===== config.mk =====
export PLATFORM = asap7
export DESIGN_NAME = sync_fifo_flat
export DESIGN_NICKNAME = d
export VERILOG_FILES = /design/src/rtl/sync_fifo_pkg.sv /design/src/rtl/sync_fifo_if.sv /design/src/rtl/sync_fifo_mem.sv /design/src/rtl/sync_fifo.sv /design/src/flat_wrapper.sv
export SDC_FILE = /design/constraint.sdc
export NUM_CORES = 1
export LEC_CHECK = 0
export ABC_AREA = 1
export BUFFER_PORTS_ARGS = -buffer_cell BUFx2_ASAP7_75t_R
export CORE_MARGIN = 3
export CORE_UTILIZATION = 40
export CORNER = BC
export DETAILED_ROUTE_END_ITERATION = 8
export PLACE_DENSITY = 0.56
export SLEW_MARGIN = 0
export SYNTH_ARGS = -nofsm -noshare
export SYNTH_HDL_FRONTEND = slang
export SYNTH_SLANG_ARGS = --single-unit
export TNS_END_PERCENT = 10

===== constraint.sdc =====
# times in ps, capacitances in fF
create_clock -name clk_i -period 260 [get_ports clk_i]
set_input_delay 13 -clock clk_i [delete_from_list [all_inputs] [get_ports clk_i]]
set_output_delay 13 -clock clk_i [all_outputs]
set_load 1 [all_outputs]

===== src/rtl/sync_fifo_pkg.sv =====
// Shared constants and helpers for the sync_fifo slice.
// Optional error flags are enabled with SYNC_FIFO_ERR_FLAGS_EN (see sync_fifo.sv).
package sync_fifo_pkg;

  localparam int DEFAULT_WIDTH = 8;
  localparam int DEFAULT_DEPTH = 8;

  // Pointer width for a power-of-two depth; the count needs one extra bit.
  function automatic int ptr_width(input int depth);
    return $clog2(depth);
  endfunction

endpackage


===== src/rtl/sync_fifo_if.sv =====
// Producer/consumer bus for sync_fifo; the FIFO takes the slave modport.
// overflow_o/underflow_o exist only when SYNC_FIFO_ERR_FLAGS_EN is defined.
interface sync_fifo_if #(
  parameter int WIDTH = sync_fifo_pkg::DEFAULT_WIDTH
);

  // Handshake: write_en is a request that is taken on a rising edge when
  // !full_o || read_en; read_en is taken when !empty_o, and the popped entry
  // appears on data_o the following cycle. Requests that are not taken are
  // simply ignored, so the master re-asserts until the flags allow it.
  logic             write_en;
  logic             read_en;
  logic [WIDTH-1:0] data_i;
  logic [WIDTH-1:0] data_o;
  logic             full_o;
  logic             empty_o;
`ifdef SYNC_FIFO_ERR_FLAGS_EN
  logic             overflow_o;
  logic             underflow_o;
`endif

  modport master (
    output write_en, read_en, data_i,
`ifdef SYNC_FIFO_ERR_FLAGS_EN
    input  overflow_o, underflow_o,
`endif
    input  data_o, full_o, empty_o
  );

  modport slave (
    input  write_en, read_en, data_i,
`ifdef SYNC_FIFO_ERR_FLAGS_EN
    output overflow_o, underflow_o,
`endif
    output data_o, full_o, empty_o
  );

endinterface


===== src/rtl/sync_fifo_mem.sv =====
// DEPTH x WIDTH storage with one write port and a registered read port.
// Array contents are not reset; only the read register is.
module sync_fifo_mem
  import sync_fifo_pkg::*;
#(
  parameter int WIDTH = DEFAULT_WIDTH,
  parameter int DEPTH = DEFAULT_DEPTH,
  parameter int PTR_W = ptr_width(DEPTH)
) (
  input  logic             clk_i,
  input  logic             reset_i,
  input  logic             wr_en,
  input  logic [PTR_W-1:0] wr_addr,
  input  logic [WIDTH-1:0] wr_data,
  input  logic             rd_en,
  input  logic [PTR_W-1:0] rd_addr,
  output logic [WIDTH-1:0] rd_data
);

  logic [WIDTH-1:0] mem [DEPTH];

  always_ff @(posedge clk_i) begin
    if (wr_en) begin
      mem[wr_addr] <= wr_data;
    end
  end

  // A same-edge write to rd_addr (full FIFO, read+write) returns the old entry.
  always_ff @(posedge clk_i or posedge reset_i) begin
    if (reset_i) begin
      rd_data <= '0;
    end else if (rd_en) begin
      rd_data <= mem[rd_addr];
    end
  end

endmodule


===== src/rtl/sync_fifo.sv =====
// Single-clock FIFO: pointers, occupancy count and status flags around sync_fifo_mem.
// Define SYNC_FIFO_ERR_FLAGS_EN to add sticky overflow_o/underflow_o.
module sync_fifo
  import sync_fifo_pkg::*;
#(
  parameter int WIDTH = DEFAULT_WIDTH,
  parameter int DEPTH = DEFAULT_DEPTH
) (
  input  logic        clk_i,
  input  logic        reset_i,
  sync_fifo_if.slave  bus
);

  localparam int PTR_W = ptr_width(DEPTH);
  localparam int CNT_W = PTR_W + 1;
  localparam logic [CNT_W-1:0] FULL_COUNT = CNT_W'(DEPTH);

  logic [PTR_W-1:0] write_ptr;
  logic [PTR_W-1:0] read_ptr;
  logic [CNT_W-1:0] count;
  logic             wr_ok;
  logic             rd_ok;

  // A full FIFO still takes a write when the same edge pops an entry.
  assign wr_ok = bus.write_en && (!bus.full_o || bus.read_en);
  assign rd_ok = bus.read_en && !bus.empty_o;

  assign bus.full_o  = (count == FULL_COUNT);
  assign bus.empty_o = (count == '0);

  always_ff @(posedge clk_i or posedge reset_i) begin
    if (reset_i) begin
      write_ptr <= '0;
      read_ptr  <= '0;
      count     <= '0;
    end else begin
      if (wr_ok) begin
        write_ptr <= write_ptr + PTR_W'(1);
      end
      if (rd_ok) begin
        read_ptr <= read_ptr + PTR_W'(1);
      end
      case ({wr_ok, rd_ok})
        2'b10:   count <= count + CNT_W'(1);
        2'b01:   count <= count - CNT_W'(1);
        default: count <= count;
      endcase
    end
  end

  sync_fifo_mem #(
    .WIDTH (WIDTH),
    .DEPTH (DEPTH),
    .PTR_W (PTR_W)
  ) u_mem (
    .clk_i   (clk_i),
    .reset_i (reset_i),
    .wr_en   (wr_ok),
    .wr_addr (write_ptr),
    .wr_data (bus.data_i),
    .rd_en   (rd_ok),
    .rd_addr (read_ptr),
    .rd_data (bus.data_o)
  );

`ifdef SYNC_FIFO_ERR_FLAGS_EN
  logic overflow_q;
  logic underflow_q;

  always_ff @(posedge clk_i or posedge reset_i) begin
    if (reset_i) begin
      overflow_q  <= 1'b0;
      underflow_q <= 1'b0;
    end else begin
      if (bus.write_en && bus.full_o && !bus.read_en) begin
        overflow_q <= 1'b1;
      end
      if (bus.read_en && bus.empty_o) begin
        underflow_q <= 1'b1;
      end
    end
  end

  assign bus.overflow_o  = overflow_q;
  assign bus.underflow_o = underflow_q;
`endif

endmodule


===== src/flat_wrapper.sv =====
// flat-port wrapper written by rule: the top's interface ports become plain ports
module sync_fifo_flat import sync_fifo_pkg::*;
#(
  parameter int WIDTH = DEFAULT_WIDTH,
  parameter int DEPTH = DEFAULT_DEPTH
)
  (clk_i, reset_i, bus_write_en, bus_read_en, bus_data_i, bus_data_o, bus_full_o, bus_empty_o);
  sync_fifo_if #(.WIDTH(WIDTH)) bus_i ();
  input  logic clk_i;
  input  logic reset_i;
  input wire logic [$bits(bus_i.write_en)-1:0] bus_write_en;
  input wire logic [$bits(bus_i.read_en)-1:0] bus_read_en;
  input wire logic [$bits(bus_i.data_i)-1:0] bus_data_i;
  output wire logic [$bits(bus_i.data_o)-1:0] bus_data_o;
  output wire logic [$bits(bus_i.full_o)-1:0] bus_full_o;
  output wire logic [$bits(bus_i.empty_o)-1:0] bus_empty_o;
  assign bus_i.write_en = bus_write_en;
  assign bus_i.read_en = bus_read_en;
  assign bus_i.data_i = bus_data_i;
  assign bus_data_o = bus_i.data_o;
  assign bus_full_o = bus_i.full_o;
  assign bus_empty_o = bus_i.empty_o;
  sync_fifo #(.WIDTH(WIDTH), .DEPTH(DEPTH)) u_core (.clk_i(clk_i), .reset_i(reset_i), .bus(bus_i));
endmodule

Word-level counts from Yosys, hierarchy flattened:

Memories as Yosys holds them, arrays and structs flattened. A register that Yosys moved wholly into a read port is not among the register bits.
Index checks and enable logic that the tools add are counted.

* register bits after elaboration: 10
* bits in latches: 0
* RAM bits: 64
* ROM bits: 0
* bits of input ports: 12
* output and inout bits: 10
* memories kept: 1

Memory list
* u_core.u_mem.mem: depth 8, width 8, read ports 1, clocked after memory_dff 1, write ports 1, line sync_fifo_mem.sv:20 `logic [WIDTH-1:0] mem [DEPTH];`

* add/sub/neg operators: 4
* $mul: 0
* divide/modulo/power cells: 0
* $lt $le $gt $ge: 0
* equal/unequal tests: 3
* shift operators: 0
* multiplexer cells: 3
* bitwise operators: 0
* reductions and logical operators: 7

Operators by type and width (count)
* 4-bit one-hot mux with 2 select lines: 1
* 3-bit by 1-bit adder with 3-bit output (second input constant): 2
* 4-bit by 1-bit adder with 4-bit output (second input constant): 1
* 4-bit equality test (second input constant): 1
* 4-bit zero test: 1
* 4-bit by 1-bit subtractor with 4-bit output (second input constant): 1
* 2-bit by 1-bit equality test with 1-bit output (second input constant): 1
* 2-bit equality test (second input constant): 1
* 1-bit logical AND: 2
* 1-bit zero test: 2
* 1-bit 2-to-1 mux: 2
* 2-bit nonzero test: 1
* 1-bit logical OR: 1

Logic depth before layout (Yosys ltp):

Gate-level depths: netlist (run 1).

* word-level depth: 6
* depth in mapped cells: 10
* gate-level depth less buffers: 10

Cells and area by module:

From an unflattened synthesis (run 1), not the netlist that was laid out.

* cell total of the unflattened synthesis: 464
* area, all modules: 65.231 um^2

By module, submodules not included
* sync_fifo_mem: times used 1, cells an instance 406, area an instance 56.804 um^2, seq. area each 21.695 um^2
* sync_fifo: times used 1, cells an instance 58, area an instance 8.427 um^2, seq. area each 3.791 um^2

Worst setup path before layout (run 1):

OpenSTA, ideal clock, no wires.

* kind: register -> register
* start: reg u_core.count[0]
* end: reg u_core.count[2]
* library setup time: 15.0 ps
* data arrival time: 230.7 ps
* data required time: 245.0 ps
* setup slack: 14.2 ps
* stages on the path, launching flop included: 11
* buffers on the path: 0
* path through: DFFASRHQNx1 AND2x2 AND2x2 NOR2x1 NAND2x1 INVx1 FAx1 XOR2x2 AND3x1 NOR2x1 NAND2x1

* elaborated cells on any way between the ends: 13
* classes of those cells: add/sub: 2; eq/ne: 3; mux: 1; reduce/logical: 7

RTL lines
* start, declared: line sync_fifo.sv:20 `logic [CNT_W-1:0] count;`
* start signal, assigned: line sync_fifo.sv:44 `2'b10: count <= count + CNT_W'(1);`
* start signal, assigned: line sync_fifo.sv:45 `2'b01: count <= count - CNT_W'(1);`
* start signal, assigned: line sync_fifo.sv:46 `default: count <= count;`
* 4-bit zero test *: line sync_fifo.sv:29 `assign bus.empty_o = (count == '0);`
* via bus_empty_o: line flat_wrapper.sv:16 `output wire logic [$bits(bus_i.empty_o)-1:0] bus_empty_o;`
* 1-bit zero test *: line sync_fifo.sv:26 `assign rd_ok = bus.read_en && !bus.empty_o;`
* 1-bit logical AND *: line sync_fifo.sv:26
* 2-bit by 1-bit equality test with 1-bit output / 2-bit equality test (equally long branches): line sync_fifo.sv:43 `case ({wr_ok, rd_ok})`
* 4-bit one-hot mux with 2 select lines / 2-bit nonzero test (equally long branches)

The timed path passes the listed nets; every way through them passes the cells marked *.
A chain may end at the register's enable or synchronous reset.

Worst setup path after layout (run 1):

* start: reg u_core.count[0]
* end: mem u_core.u_mem.mem[2][7] (netlist name)

* longest elaborated chain between the ends: 6

Ends and longest elaborated chain
* 4-bit equality test: line sync_fifo.sv:28 `assign bus.full_o = (count == FULL_COUNT);`
* 1-bit zero test: line sync_fifo.sv:25 `assign wr_ok = bus.write_en && (!bus.full_o || bus.read_en);`
* 1-bit logical OR: line sync_fifo.sv:25
* 1-bit logical AND: line sync_fifo.sv:25
* 1-bit 2-to-1 mux: line sync_fifo_mem.sv:23 `if (wr_en) begin`
* 1-bit 2-to-1 mux (implied by the code): line sync_fifo_mem.sv:24 `mem[wr_addr] <= wr_data;`
* end, declared: line sync_fifo_mem.sv:20

No other way between the ends.

==> results of run 1 <==
==> cell families after synthesis <==
group,after synthesis,synth area share (%)
compound gates,153,24.41
xor+xnor,7,1.760
fa+ha+maj,1,0.3200
buf+inv,105,10.74
flops,82,39.95
other cells,1,0.06857
simple gates,144,22.74
==> power groups by stage <==
stage                     Sequential (mW)  Clock (mW)  Combinational [mW]
after floorplan                      1.01           0                1.31
after global placement               1.03           0                1.40
after detailed placement             1.03           0                1.41
after CTS                            1.01       0.389                1.44
after global routing                 1.02       0.402                1.50
final                                1.01       0.383                1.42
==> stage by stage <==
stage          hold slack [ps]  utilization (%)  setup WS [ps]
5_1_grt                 0.2611            46.03          12.51
2_1_floorplan            18.57                -          14.21
3_5_place_dp             31.42            43.43          29.76
6_report                 2.062            46.03          18.58
4_1_cts                 0.2256            45.98          20.89
3_3_place_gp             31.33            43.43          30.86
==> layer usage <==
layer	GRT usage (%)	routed length [µm]
M5	1.546	37
M4	0.9691	57
M6	0	0
M2	10.31	549
M3	8.373	576
M7	0	0
==> area by class of cell <==
class | instances | area [µm²] | share of cell area [%]
clock buffers | 12 | 1.866 | 2.652
flip-flops and latches | 82 | 25.49 | 36.22
repair buffers | 55 | 4.214 | 5.988
inverters | 81 | 3.630 | 5.160
well taps | 90 | 2.624 | 3.730
multi-input cells | 305 | 31.41 | 44.63
tie cells | 18 | 0.7873 | 1.119
clock inverters | 4 | 0.3499 | 0.4973
==> critical path: cells and delay by family, from the launching register on <==
kind	cells	cell delay, ps
flops	1	60
buf+inv	2	42
simple gates	4	69
compound gates	2	56
==> sequential cells by signal, indices dropped and copies added (netlist names) <==
name	cells
u_core.write_ptr	3
u_core.u_mem.rd_data	8
u_core.read_ptr	3
u_core.u_mem.mem	64
u_core.count	4
==> worst max path at each step <==
stage               slack (ps)                               end  cells past startpoint                         from
floorplan                   14       u_core.count[2]$_DFFE_PP0P_                     10  u_core.count[0]$_DFFE_PP0P_
global placement            31       u_core.count[2]$_DFFE_PP0P_                     10  u_core.count[0]$_DFFE_PP0P_
detailed placement          30  u_core.u_mem.mem[1][3]$_DFFE_PP_                      7  u_core.count[0]$_DFFE_PP0P_
CTS                         21  u_core.u_mem.mem[2][5]$_DFFE_PP_                      8  u_core.count[0]$_DFFE_PP0P_
global route                13  u_core.u_mem.mem[2][7]$_DFFE_PP_                      8  u_core.count[0]$_DFFE_PP0P_
finish                      19  u_core.u_mem.mem[2][7]$_DFFE_PP_                      8  u_core.count[0]$_DFFE_PP0P_
==> timing repair <==
item / in CTS / in global routing
setup endpoints to repair: 0 / 0
hold endpoints to repair: 49 / 1
setup buffers: 0 / 0
hold buffers: 23 / 1
==> synthesized netlist by cell type <==
| master | n |
|---|---|
| INVx1 | 79 |
| BUFx2 | 13 |
| NAND2x1 | 76 |
| NAND3x1 | 3 |
| DFFHQNx1 | 64 |
| XOR2x2 | 7 |
| AO21x1 | 66 |
| NAND2x2 | 7 |
| BUFx12f | 7 |
| BUFx4f | 1 |
| OA21x2 | 24 |
| NOR2x2 | 1 |
| NAND3x2 | 6 |
| FAx1 | 1 |
| BUFx6f | 1 |
| TIEHIx1 | 1 |
| AND3x1 | 13 |
| OAI21x1 | 60 |
| BUFx3 | 2 |
| DFFASRHQNx1 | 18 |
| AND2x2 | 4 |
| NOR2x1 | 34 |
| AOI21x1 | 3 |
| INVx4 | 2 |
==> flow_results.xml, run 1 <==
<?xml version="1.0" encoding="UTF-8"?>
<metrics>
  <group name="sta">
    <metric name="post-route-min-period" unit="ps">241.4</metric>
    <metric name="setup_total_negative_slack" unit="ps">0</metric>
    <metric name="fin_worst_skew" unit="ps">3.293</metric>
    <metric name="timing_max_transition_violations_final" unit="">0</metric>
    <metric name="max_freq" unit="GHz">4.142</metric>
    <metric name="timing.slew.headroom" unit="%">62.95</metric>
    <metric name="setup_repair_after_global_routing_missed_its_margin" unit="">no</metric>
    <metric name="min_period_over_period" unit="%">92.85</metric>
    <metric name="hold_violations" unit="">0</metric>
    <metric name="setup_viol" unit="">0</metric>
    <metric name="timing_worst_slew_pin_value" unit="ps">118.6</metric>
  </group>
  <group name="grt">
    <metric name="grt_first_pass_wirelength" unit="µm">1927</metric>
    <metric name="grt_remaining_overflow" unit="">0</metric>
    <metric name="pin_count_of_the_biggest_net_entering_global_routing" unit="">43</metric>
    <metric name="overall_routing_resource_usage" unit="%">4.366</metric>
    <metric name="grt_pass1_vias" unit="">3797</metric>
  </group>
  <group name="finish">
    <metric name="layout_commonest_cell" unit="">INVx1</metric>
    <metric name="fill_cells" unit="">836</metric>
    <metric name="finalInstanceArea" unit="µm²">70.36</metric>
    <metric name="final_layout_size_suffix_gt1_share" unit="%">21.90</metric>
    <metric name="post_layout_nets" unit="">565</metric>
    <metric name="antenna_cells" unit="">0</metric>
    <metric name="layout.cells.most_common_list" unit="">INVx1 (79), NAND2x1 (76), AO21x1 (66)</metric>
    <metric name="layoutNonFillerInstCount" unit="">647</metric>
    <metric name="synthToLayoutAreaGrowth" unit="%">10.31</metric>
  </group>
  <group name="placed_design">
    <metric name="buffer_ports.inserted" unit="">21</metric>
    <metric name="placed_cells_incl_taps" unit="">607</metric>
    <metric name="place_congestion" unit="">0.5501</metric>
    <metric name="placed_cell_area" unit="µm²">66.40</metric>
    <metric name="detailedPlacementHpwl" unit="µm">854</metric>
  </group>
  <group name="pwr">
    <metric name="power_leakage" unit="nW">37.66</metric>
    <metric name="p_per_area" unit="nW/µm²">40020</metric>
    <metric name="sw_frac_of_total" unit="%">39.44</metric>
    <metric name="peak_supply_drop" unit="µV">6292</metric>
    <metric name="pwr-share-seq" unit="%">35.9</metric>
    <metric name="design_power_total" unit="mW">2.816</metric>
    <metric name="switching_power" unit="mW">1.111</metric>
    <metric name="internal-power" unit="mW">1.705</metric>
    <metric name="combPwrFrac" unit="%">50.5</metric>
    <metric name="power.clock.fraction" unit="%">13.6</metric>
  </group>
  <group name="drt">
    <metric name="antenna_left" unit="">0</metric>
    <metric name="route.detailed.vias_per_inst" unit="">6.158</metric>
    <metric name="wl_per_cell" unit="µm">1.887</metric>
    <metric name="drt_wl_total" unit="µm">1221</metric>
    <metric name="post-route-drc-count" unit="">0</metric>
    <metric name="vias" unit="">3984</metric>
    <metric name="first_iter_violations" unit="">64</metric>
    <metric name="first_pass_iters" unit="">2</metric>
  </group>
  <group name="die">
    <metric name="io_pins" unit="">22</metric>
    <metric name="floorplan.initialDensity" unit="%">41.73</metric>
    <metric name="die-area" unit="µm²">347.0</metric>
    <metric name="design.core.area" unit="µm²">152.9</metric>
    <metric name="rows" unit="">45</metric>
    <metric name="die_height" unit="µm">18.63</metric>
    <metric name="fp.dieW" unit="µm">18.63</metric>
  </group>
  <group name="clock_tree">
    <metric name="cts_root_buffer" unit="">BUFx4</metric>
    <metric name="clk-insertion-delay-late" unit="ps">49</metric>
    <metric name="clock_tree_from_tritoncts" unit="">built</metric>
    <metric name="clkTransAtPathRegs" unit="ps">22</metric>
    <metric name="clock_tree.htree_level_count" unit="">3</metric>
    <metric name="numCtsBuffers" unit="">9</metric>
    <metric name="clkSinkCount" unit="">82</metric>
    <metric name="clock_path_buffers" unit="">2</metric>
    <metric name="cts-resized-gates" unit="">0</metric>
  </group>
  <group name="logic_synthesis">
    <metric name="ys_types" unit="">24</metric>
    <metric name="synthesis.yosys.warnings" unit="">1</metric>
    <metric name="synth-seq-area-share" unit="%">39.95</metric>
    <metric name="synthDominantAreaCellType" unit="">DFFHQNx1</metric>
    <metric name="ys_seq_elements" unit="">82</metric>
    <metric name="synthDominantCellAreaShare" unit="%">29.26</metric>
    <metric name="syn_area_per_cell" unit="µm²">0.1294</metric>
    <metric name="synthesis.area" unit="µm²">63.79</metric>
    <metric name="leading_post_synthesis_cells_by_cell_area" unit="">DFFHQNx1 (29%), OAI21x1 (11%), DFFASRHQNx1 (11%), NAND2x1 (10%), AO21x1 (9.1%)</metric>
    <metric name="postSynthCellCount" unit="">493</metric>
  </group>
  <group name="hold_path">
    <metric name="hold-path-endpoint" unit="">u_core.u_mem.mem[2][0]$_DFFE_PP_</metric>
    <metric name="worst_hold_startpoint" unit="">bus_data_i[0]</metric>
    <metric name="hold_class" unit="">in2reg</metric>
    <metric name="worst_hold_path.num_cells" unit="">4</metric>
  </group>
  <group name="worst_setup_path">
    <metric name="worst-endpoint-arrival" unit="ps">284</metric>
    <metric name="cell_mode_on_critical_path" unit="">NAND2x2</metric>
    <metric name="register_to_register_path_setup_slack" unit="ps">19</metric>
    <metric name="critPathCaptureType" unit="">register</metric>
    <metric name="worst_path_max_delay_cell" unit="">DFFASRHQNx1</metric>
    <metric name="critical_path_peak_fanout" unit="">16</metric>
    <metric name="criticalPathCategory" unit="">reg2reg</metric>
    <metric name="regToRegEndpoint" unit="">u_core.u_mem.mem[2][7]$_DFFE_PP_</metric>
    <metric name="ff2ff_path_depth" unit="">8</metric>
    <metric name="setup.worst_path.start_class" unit="">register</metric>
    <metric name="crit_path_cell_trace" unit="">NAND2x2 -&gt; NOR2x2 -&gt; AOI21x1 -&gt; BUFx3 -&gt; NAND2x2 -&gt; NAND2x1 -&gt; OA21x2 -&gt; BUFx2</metric>
    <metric name="worst_r2r_startpoint" unit="">u_core.count[0]$_DFFE_PP0P_</metric>
    <metric name="critical_path_required" unit="ps">302</metric>
    <metric name="critical-path-max-stage-delay" unit="ps">60</metric>
  </group>
  <group name="job">
    <metric name="max_capacitance_violation_total" unit="">0</metric>
  </group>
  <group name="status">
    <metric name="result_of_the_run" unit="">complete, no violations</metric>
  </group>
</metrics>
No activity file was read; power rests on OpenSTA's default activity.
==> run 2: changes to the inputs <==
GPL_TIMING_DRIVEN = 0   (was unset)
==> flow_results.xml, run 2 (same netlist as run 1, synthesis figures left out) <==
<?xml version="1.0" encoding="UTF-8"?>
<metrics>
  <group name="grt">
    <metric name="pin_count_of_the_biggest_net_entering_global_routing" unit="">19</metric>
    <metric name="grt_pass1_vias" unit="">3741</metric>
    <metric name="grt_remaining_overflow" unit="">0</metric>
    <metric name="overall_routing_resource_usage" unit="%">4.539</metric>
    <metric name="grt_first_pass_wirelength" unit="µm">1969</metric>
  </group>
  <group name="finish">
    <metric name="antenna_cells" unit="">0</metric>
    <metric name="final_core_utilization" unit="%">47.49</metric>
    <metric name="post_layout_nets" unit="">579</metric>
    <metric name="layout.cells.most_common_list" unit="">INVx1 (79), NAND2x1 (75), AO21x1 (66)</metric>
    <metric name="largest_reg_flops" unit="">64</metric>
    <metric name="largest_registers" unit="">u_core.u_mem.mem (64), u_core.u_mem.rd_data (8), u_core.count (4)</metric>
    <metric name="largest_register" unit="">u_core.u_mem.mem</metric>
    <metric name="layout_commonest_cell" unit="">INVx1</metric>
    <metric name="final_layout_size_suffix_gt1_share" unit="%">23.99</metric>
    <metric name="synthToLayoutAreaGrowth" unit="%">13.80</metric>
  </group>
  <group name="status">
    <metric name="result_of_the_run" unit="">complete, no violations</metric>
  </group>
  <group name="pwr">
    <metric name="power_leakage" unit="nW">41.36</metric>
    <metric name="combPwrFrac" unit="%">52.0</metric>
    <metric name="pwr-share-seq" unit="%">35.2</metric>
    <metric name="sw_frac_of_total" unit="%">39.25</metric>
    <metric name="design_power_total" unit="mW">2.848</metric>
    <metric name="peak_supply_drop" unit="µV">7142</metric>
    <metric name="power.clock.fraction" unit="%">12.7</metric>
    <metric name="p_per_area" unit="nW/µm²">39240</metric>
    <metric name="switching_power" unit="mW">1.118</metric>
    <metric name="internal-power" unit="mW">1.730</metric>
  </group>
  <group name="die">
    <metric name="fp.dieW" unit="µm">18.63</metric>
    <metric name="io_pins" unit="">22</metric>
    <metric name="design.core.area" unit="µm²">152.9</metric>
    <metric name="die_height" unit="µm">18.63</metric>
    <metric name="floorplan.initialDensity" unit="%">41.73</metric>
    <metric name="die-area" unit="µm²">347.0</metric>
    <metric name="rows" unit="">45</metric>
  </group>
  <group name="clock_tree">
    <metric name="clock_tree.htree_level_count" unit="">3</metric>
    <metric name="clk-insertion-delay-late" unit="ps">49</metric>
    <metric name="clkTransAtPathRegs" unit="ps">19</metric>
    <metric name="numCtsBuffers" unit="">9</metric>
    <metric name="cts_root_buffer" unit="">BUFx4</metric>
    <metric name="clock_path_buffers" unit="">2</metric>
    <metric name="clock_tree_from_tritoncts" unit="">built</metric>
    <metric name="clkSinkCount" unit="">82</metric>
  </group>
  <group name="drt">
    <metric name="post-route-drc-count" unit="">0</metric>
    <metric name="routed-wl-m4" unit="µm">57</metric>
    <metric name="vias" unit="">4033</metric>
    <metric name="m2Wirelength" unit="µm">613</metric>
    <metric name="wl_per_cell" unit="µm">1.920</metric>
    <metric name="antenna_left" unit="">0</metric>
    <metric name="route.detailed.vias_per_inst" unit="">6.101</metric>
    <metric name="drt_wl_total" unit="µm">1269</metric>
    <metric name="wl_m3" unit="µm">562</metric>
    <metric name="first_iter_violations" unit="">66</metric>
    <metric name="first_pass_iters" unit="">2</metric>
  </group>
  <group name="sta">
    <metric name="setup_viol" unit="">0</metric>
    <metric name="hold_violations" unit="">0</metric>
    <metric name="timing_worst_slew_pin_value" unit="ps">117.0</metric>
    <metric name="post-route-min-period" unit="ps">246.5</metric>
    <metric name="setup_total_negative_slack" unit="ps">0</metric>
    <metric name="setup_repair_after_global_routing_missed_its_margin" unit="">no</metric>
    <metric name="holdWs" unit="ps">0.5639</metric>
    <metric name="min_period_over_period" unit="%">94.82</metric>
    <metric name="fin_worst_skew" unit="ps">2.788</metric>
    <metric name="timing_max_transition_violations_final" unit="">0</metric>
    <metric name="max_freq" unit="GHz">4.056</metric>
    <metric name="timing.slew.headroom" unit="%">63.45</metric>
  </group>
  <group name="worst_setup_path">
    <metric name="ff2ff_path_depth" unit="">10</metric>
    <metric name="register_to_register_path_setup_slack" unit="ps">13</metric>
    <metric name="regToRegEndpoint" unit="">u_core.count[2]$_DFFE_PP0P_</metric>
    <metric name="setup.worst_path.start" unit="">u_core.count[3]$_DFFE_PP0P_</metric>
    <metric name="critPathCaptureType" unit="">register</metric>
    <metric name="setup.worst_path.start_class" unit="">register</metric>
    <metric name="criticalPathCategory" unit="">reg2reg</metric>
    <metric name="worst-endpoint-arrival" unit="ps">282</metric>
    <metric name="setup.worst_path.end" unit="">u_core.count[2]$_DFFE_PP0P_</metric>
    <metric name="critical_path_peak_fanout" unit="">7</metric>
    <metric name="critical_path_required" unit="ps">295</metric>
    <metric name="worst_r2r_startpoint" unit="">u_core.count[3]$_DFFE_PP0P_</metric>
  </group>
  <group name="placed_design">
    <metric name="buffer_ports.inserted" unit="">21</metric>
    <metric name="detailedPlacementHpwl" unit="µm">939.6</metric>
    <metric name="place_congestion" unit="">0.5529</metric>
  </group>
  <group name="job">
    <metric name="max_capacitance_violation_total" unit="">0</metric>
  </group>
  <group name="hold_path">
    <metric name="hold_class" unit="">in2async</metric>
  </group>
</metrics>
[run 2: cell count changes in the layout (fill, tap and decap cells not counted), sizes merged]
cell,previous run,this run
BUF,67,83
INV,85,83
[run 2: what timing repair did]
item | in CTS | in global routing
hold buffers | 18 | 4
hold endpoints to repair | 39 | 4
gates resized for setup | 0 | 1
endpoints found under the setup margin | 0 | 1
setup buffers | 0 | 2
[run 2: worst min-delay path by stage]
stage	slack (ps)	startpoint	depth (start not counted)	to
finish	0.6	reset_i	3	u_core.count[0]$_DFFE_PP0P_
global route	0.1	bus_data_i[7]	4	u_core.u_mem.mem[2][7]$_DFFE_PP_
CTS	0.3	bus_data_i[5]	4	u_core.u_mem.mem[2][5]$_DFFE_PP_
detailed placement	31	bus_data_i[5]	2	u_core.u_mem.mem[2][5]$_DFFE_PP_
global placement	31	bus_data_i[5]	2	u_core.u_mem.mem[2][5]$_DFFE_PP_
floorplan	19	bus_data_i[6]	1	u_core.u_mem.mem[2][6]$_DFFE_PP_
[run 2: critical path, stage by stage (launching register included)]
cell	delay, ps
DFFASRHQNx1	59
AND2x2	20
AND2x2	16
NOR2x1	15
NAND2x2	21
INVx1	13
FAx1	19
XOR2x2	32
AND3x1	19
NOR2x1	9
NAND2x1	8
[run 2: power groups by stage]
stage	combinational (mW)	clock (mW)	sequential, mW
3_5_place_dp	1.47	0	1.03
2_1_floorplan	1.31	0	1.01
5_1_grt	1.56	0.380	1.02
6_report	1.48	0.362	1.00
3_3_place_gp	1.46	0	1.02
4_1_cts	1.48	0.368	1.01
[run 2: metal layers]
metal  track usage, %  vias up  share of wire, %
M7                  0        -                 0
M5              1.500        0               2.8
M6                  0        0                 0
M1                  -     1672                 -
M4             0.9917       23               4.5
M2              11.43     2219                48
M3              8.175      119                44
[run 2: final cells by class]
cell class / instances / area [µm²]
multi-input combinational: 305 / 31.46
tap: 90 / 2.624
inverter: 81 / 3.630
buffer: 24 / 3.222
fill: 819 / 80.28
timing repair buffer: 45 / 3.310
clock buffer: 14 / 1.895
sequential: 82 / 25.49
clock inverter: 2 / 0.1750
tie: 18 / 0.7873
[run 2: stage by stage]
stage	worst slack (ps)	cell area (µm²)	instances
after floorplan	14.21	64.53	510
after global placement	5.789	68.69	621
after detailed placement	4.333	68.69	621
after CTS	2.160	72.07	655
after global routing	6.003	72.59	661
final	13.48	72.59	661
==> run 3: changes to the inputs <==
clock period = 280 ps   (was 260 ps; I/O delays follow)
==> flow_results.xml, run 3 (same netlist as run 1, synthesis figures left out) <==
<?xml version="1.0" encoding="UTF-8"?>
<metrics>
  <group name="status">
    <metric name="result_of_the_run" unit="">complete, no violations</metric>
  </group>
  <group name="finish">
    <metric name="post_layout_nets" unit="">573</metric>
    <metric name="largest_registers" unit="">u_core.u_mem.mem (64), u_core.u_mem.rd_data (8), u_core.count (4)</metric>
    <metric name="final_layout_size_suffix_gt1_share" unit="%">23.01</metric>
    <metric name="largest_reg_flops" unit="">64</metric>
    <metric name="finalInstanceArea" unit="µm²">72.07</metric>
    <metric name="layoutNonFillerInstCount" unit="">655</metric>
    <metric name="largest_register" unit="">u_core.u_mem.mem</metric>
    <metric name="layout.cells.most_common_list" unit="">INVx1 (79), NAND2x1 (76), AO21x1 (66)</metric>
    <metric name="layout_commonest_cell" unit="">INVx1</metric>
    <metric name="synthToLayoutAreaGrowth" unit="%">12.98</metric>
    <metric name="antenna_cells" unit="">0</metric>
  </group>
  <group name="grt">
    <metric name="grt_pass1_vias" unit="">3741</metric>
    <metric name="grt_first_pass_wirelength" unit="µm">1969</metric>
    <metric name="overall_routing_resource_usage" unit="%">4.539</metric>
    <metric name="pin_count_of_the_biggest_net_entering_global_routing" unit="">19</metric>
    <metric name="grt_remaining_overflow" unit="">0</metric>
  </group>
  <group name="clock_tree">
    <metric name="cts-resized-gates" unit="">0</metric>
    <metric name="cts_root_buffer" unit="">BUFx4</metric>
    <metric name="clkSinkCount" unit="">82</metric>
    <metric name="clock_tree_from_tritoncts" unit="">built</metric>
    <metric name="clock_tree.htree_level_count" unit="">3</metric>
    <metric name="clock_path_buffers" unit="">2</metric>
    <metric name="cts_hold_buf" unit="">18</metric>
    <metric name="postCtsSetupBuffers" unit="">0</metric>
    <metric name="clk-insertion-delay-late" unit="ps">49</metric>
    <metric name="clkTransAtPathRegs" unit="ps">19</metric>
    <metric name="numCtsBuffers" unit="">9</metric>
  </group>
  <group name="die">
    <metric name="rows" unit="">45</metric>
    <metric name="fp.dieW" unit="µm">18.63</metric>
    <metric name="die-area" unit="µm²">347.0</metric>
    <metric name="io_pins" unit="">22</metric>
    <metric name="design.core.area" unit="µm²">152.9</metric>
    <metric name="floorplan.initialDensity" unit="%">41.73</metric>
    <metric name="die_height" unit="µm">18.63</metric>
  </group>
  <group name="pwr">
    <metric name="p_per_area" unit="nW/µm²">36550</metric>
    <metric name="power_leakage" unit="nW">40.98</metric>
    <metric name="peak_supply_drop" unit="µV">6623</metric>
  </group>
  <group name="sta">
    <metric name="timing.slew.headroom" unit="%">63.45</metric>
    <metric name="post-route-min-period" unit="ps">257.5</metric>
    <metric name="setup_viol" unit="">0</metric>
    <metric name="holdWs" unit="ps">1.672</metric>
    <metric name="max_freq" unit="GHz">3.883</metric>
    <metric name="timing_max_transition_violations_final" unit="">0</metric>
    <metric name="timing_worst_slew_pin_value" unit="ps">117.0</metric>
    <metric name="setup_total_negative_slack" unit="ps">0</metric>
    <metric name="setup_repair_after_global_routing_missed_its_margin" unit="">no</metric>
    <metric name="min_period_over_period" unit="%">91.98</metric>
    <metric name="fin_worst_skew" unit="ps">2.901</metric>
    <metric name="hold_violations" unit="">0</metric>
  </group>
  <group name="worst_setup_path">
    <metric name="worst_path_max_delay_cell" unit="">DFFASRHQNx1</metric>
    <metric name="setup.worst_path.start_class" unit="">register</metric>
    <metric name="critPathCaptureType" unit="">register</metric>
    <metric name="critical_path_peak_fanout" unit="">7</metric>
    <metric name="crit_buf_inv" unit="">1</metric>
    <metric name="criticalPathCategory" unit="">reg2reg</metric>
    <metric name="crit_path_cell_trace" unit="">AND2x2 -&gt; AND2x2 -&gt; NOR2x1 -&gt; NAND2x1 -&gt; INVx1 -&gt; FAx1 -&gt; XOR2x2 -&gt; AND3x1 -&gt; NOR2x1 -&gt; NAND2x1</metric>
    <metric name="worst_r2r_startpoint" unit="">u_core.count[0]$_DFFE_PP0P_</metric>
    <metric name="regToRegEndpoint" unit="">u_core.count[2]$_DFFE_PP0P_</metric>
    <metric name="critical_path_required" unit="ps">317</metric>
    <metric name="critical-path-max-stage-delay" unit="ps">59</metric>
    <metric name="ff2ff_path_depth" unit="">10</metric>
    <metric name="setup.worst_path.start" unit="">u_core.count[0]$_DFFE_PP0P_</metric>
    <metric name="worst-endpoint-arrival" unit="ps">295</metric>
    <metric name="register_to_register_path_setup_slack" unit="ps">22</metric>
    <metric name="cp_top_family" unit="">simple AND/OR/NAND/NOR gates</metric>
  </group>
  <group name="placed_design">
    <metric name="placed_cells_incl_taps" unit="">621</metric>
    <metric name="place_congestion" unit="">0.5529</metric>
    <metric name="buffer_ports.inserted" unit="">21</metric>
    <metric name="placed_cell_area" unit="µm²">68.69</metric>
    <metric name="detailedPlacementHpwl" unit="µm">939.6</metric>
  </group>
  <group name="drt">
    <metric name="post-route-drc-count" unit="">0</metric>
    <metric name="antenna_left" unit="">0</metric>
    <metric name="route.detailed.vias_per_inst" unit="">6.122</metric>
    <metric name="vias" unit="">4010</metric>
    <metric name="first_iter_violations" unit="">73</metric>
    <metric name="drt_wl_total" unit="µm">1265</metric>
    <metric name="wl_per_cell" unit="µm">1.931</metric>
    <metric name="first_pass_iters" unit="">2</metric>
  </group>
  <group name="job">
    <metric name="max_capacitance_violation_total" unit="">0</metric>
  </group>
  <group name="hold_path">
    <metric name="hold_class" unit="">in2async</metric>
  </group>
</metrics>
[run 3: changes by cell type in the layout (fill, tap and decap cells not counted), sizes merged]
cell / change
BUF: -6
[run 3: worst max path at each step]
stage	end	cells past startpoint
3_5_place_dp	u_core.count[2]$_DFFE_PP0P_	10
6_report	u_core.count[2]$_DFFE_PP0P_	10
3_3_place_gp	u_core.count[2]$_DFFE_PP0P_	10
5_1_grt	u_core.count[2]$_DFFE_PP0P_	10
4_1_cts	u_core.count[2]$_DFFE_PP0P_	10
2_1_floorplan	u_core.count[2]$_DFFE_PP0P_	10
[run 3: worst min-delay path: cells and delay by family]
family | cells | cell delay (ps)
buffers and inverters | 3 | 67
[run 3: where the power goes]
part           total (mW)  internal (mW)  leakage [nW]  switching [mW]
clock               0.336          0.174          1.72           0.162
sequential          0.933          0.811          12.0           0.122
combinational        1.36          0.614          27.3           0.751
[run 3: per-stage QoR]
stage          total power, mW  utilization (%)  setup WS, ps
2_1_floorplan            2.152                -         34.21
3_3_place_gp             2.311            44.93         25.79
3_5_place_dp             2.318            44.93         24.33
4_1_cts                  2.653            47.14         22.16
5_1_grt                  2.737            47.14         14.51
6_report                 2.634            47.14         22.45
[run 3: per-layer routing]
layer / track usage (%) / wire length [µm] / vias to the layer above
M1: - / - / 1660
M2: 11.43 / 613 / 2212
M3: 8.175 / 559 / 115
M4: 0.9917 / 56 / 23
M5: 1.500 / 36 / 0
M6: 0 / 0 / 0
M7: 0 / 0 / -
[run 3: area by class of cell]
cell class | count | area [µm²]
Sequential cell | 82 | 25.49
Buffer | 24 | 3.222
Clock inverter | 2 | 0.1750
Tie cell | 18 | 0.7873
Timing Repair Buffer | 39 | 2.843
Inverter | 81 | 3.630
Multi-Input combinational cell | 305 | 31.41
Tap cell | 90 | 2.624
Clock buffer | 14 | 1.895
Fill cell | 821 | 80.80
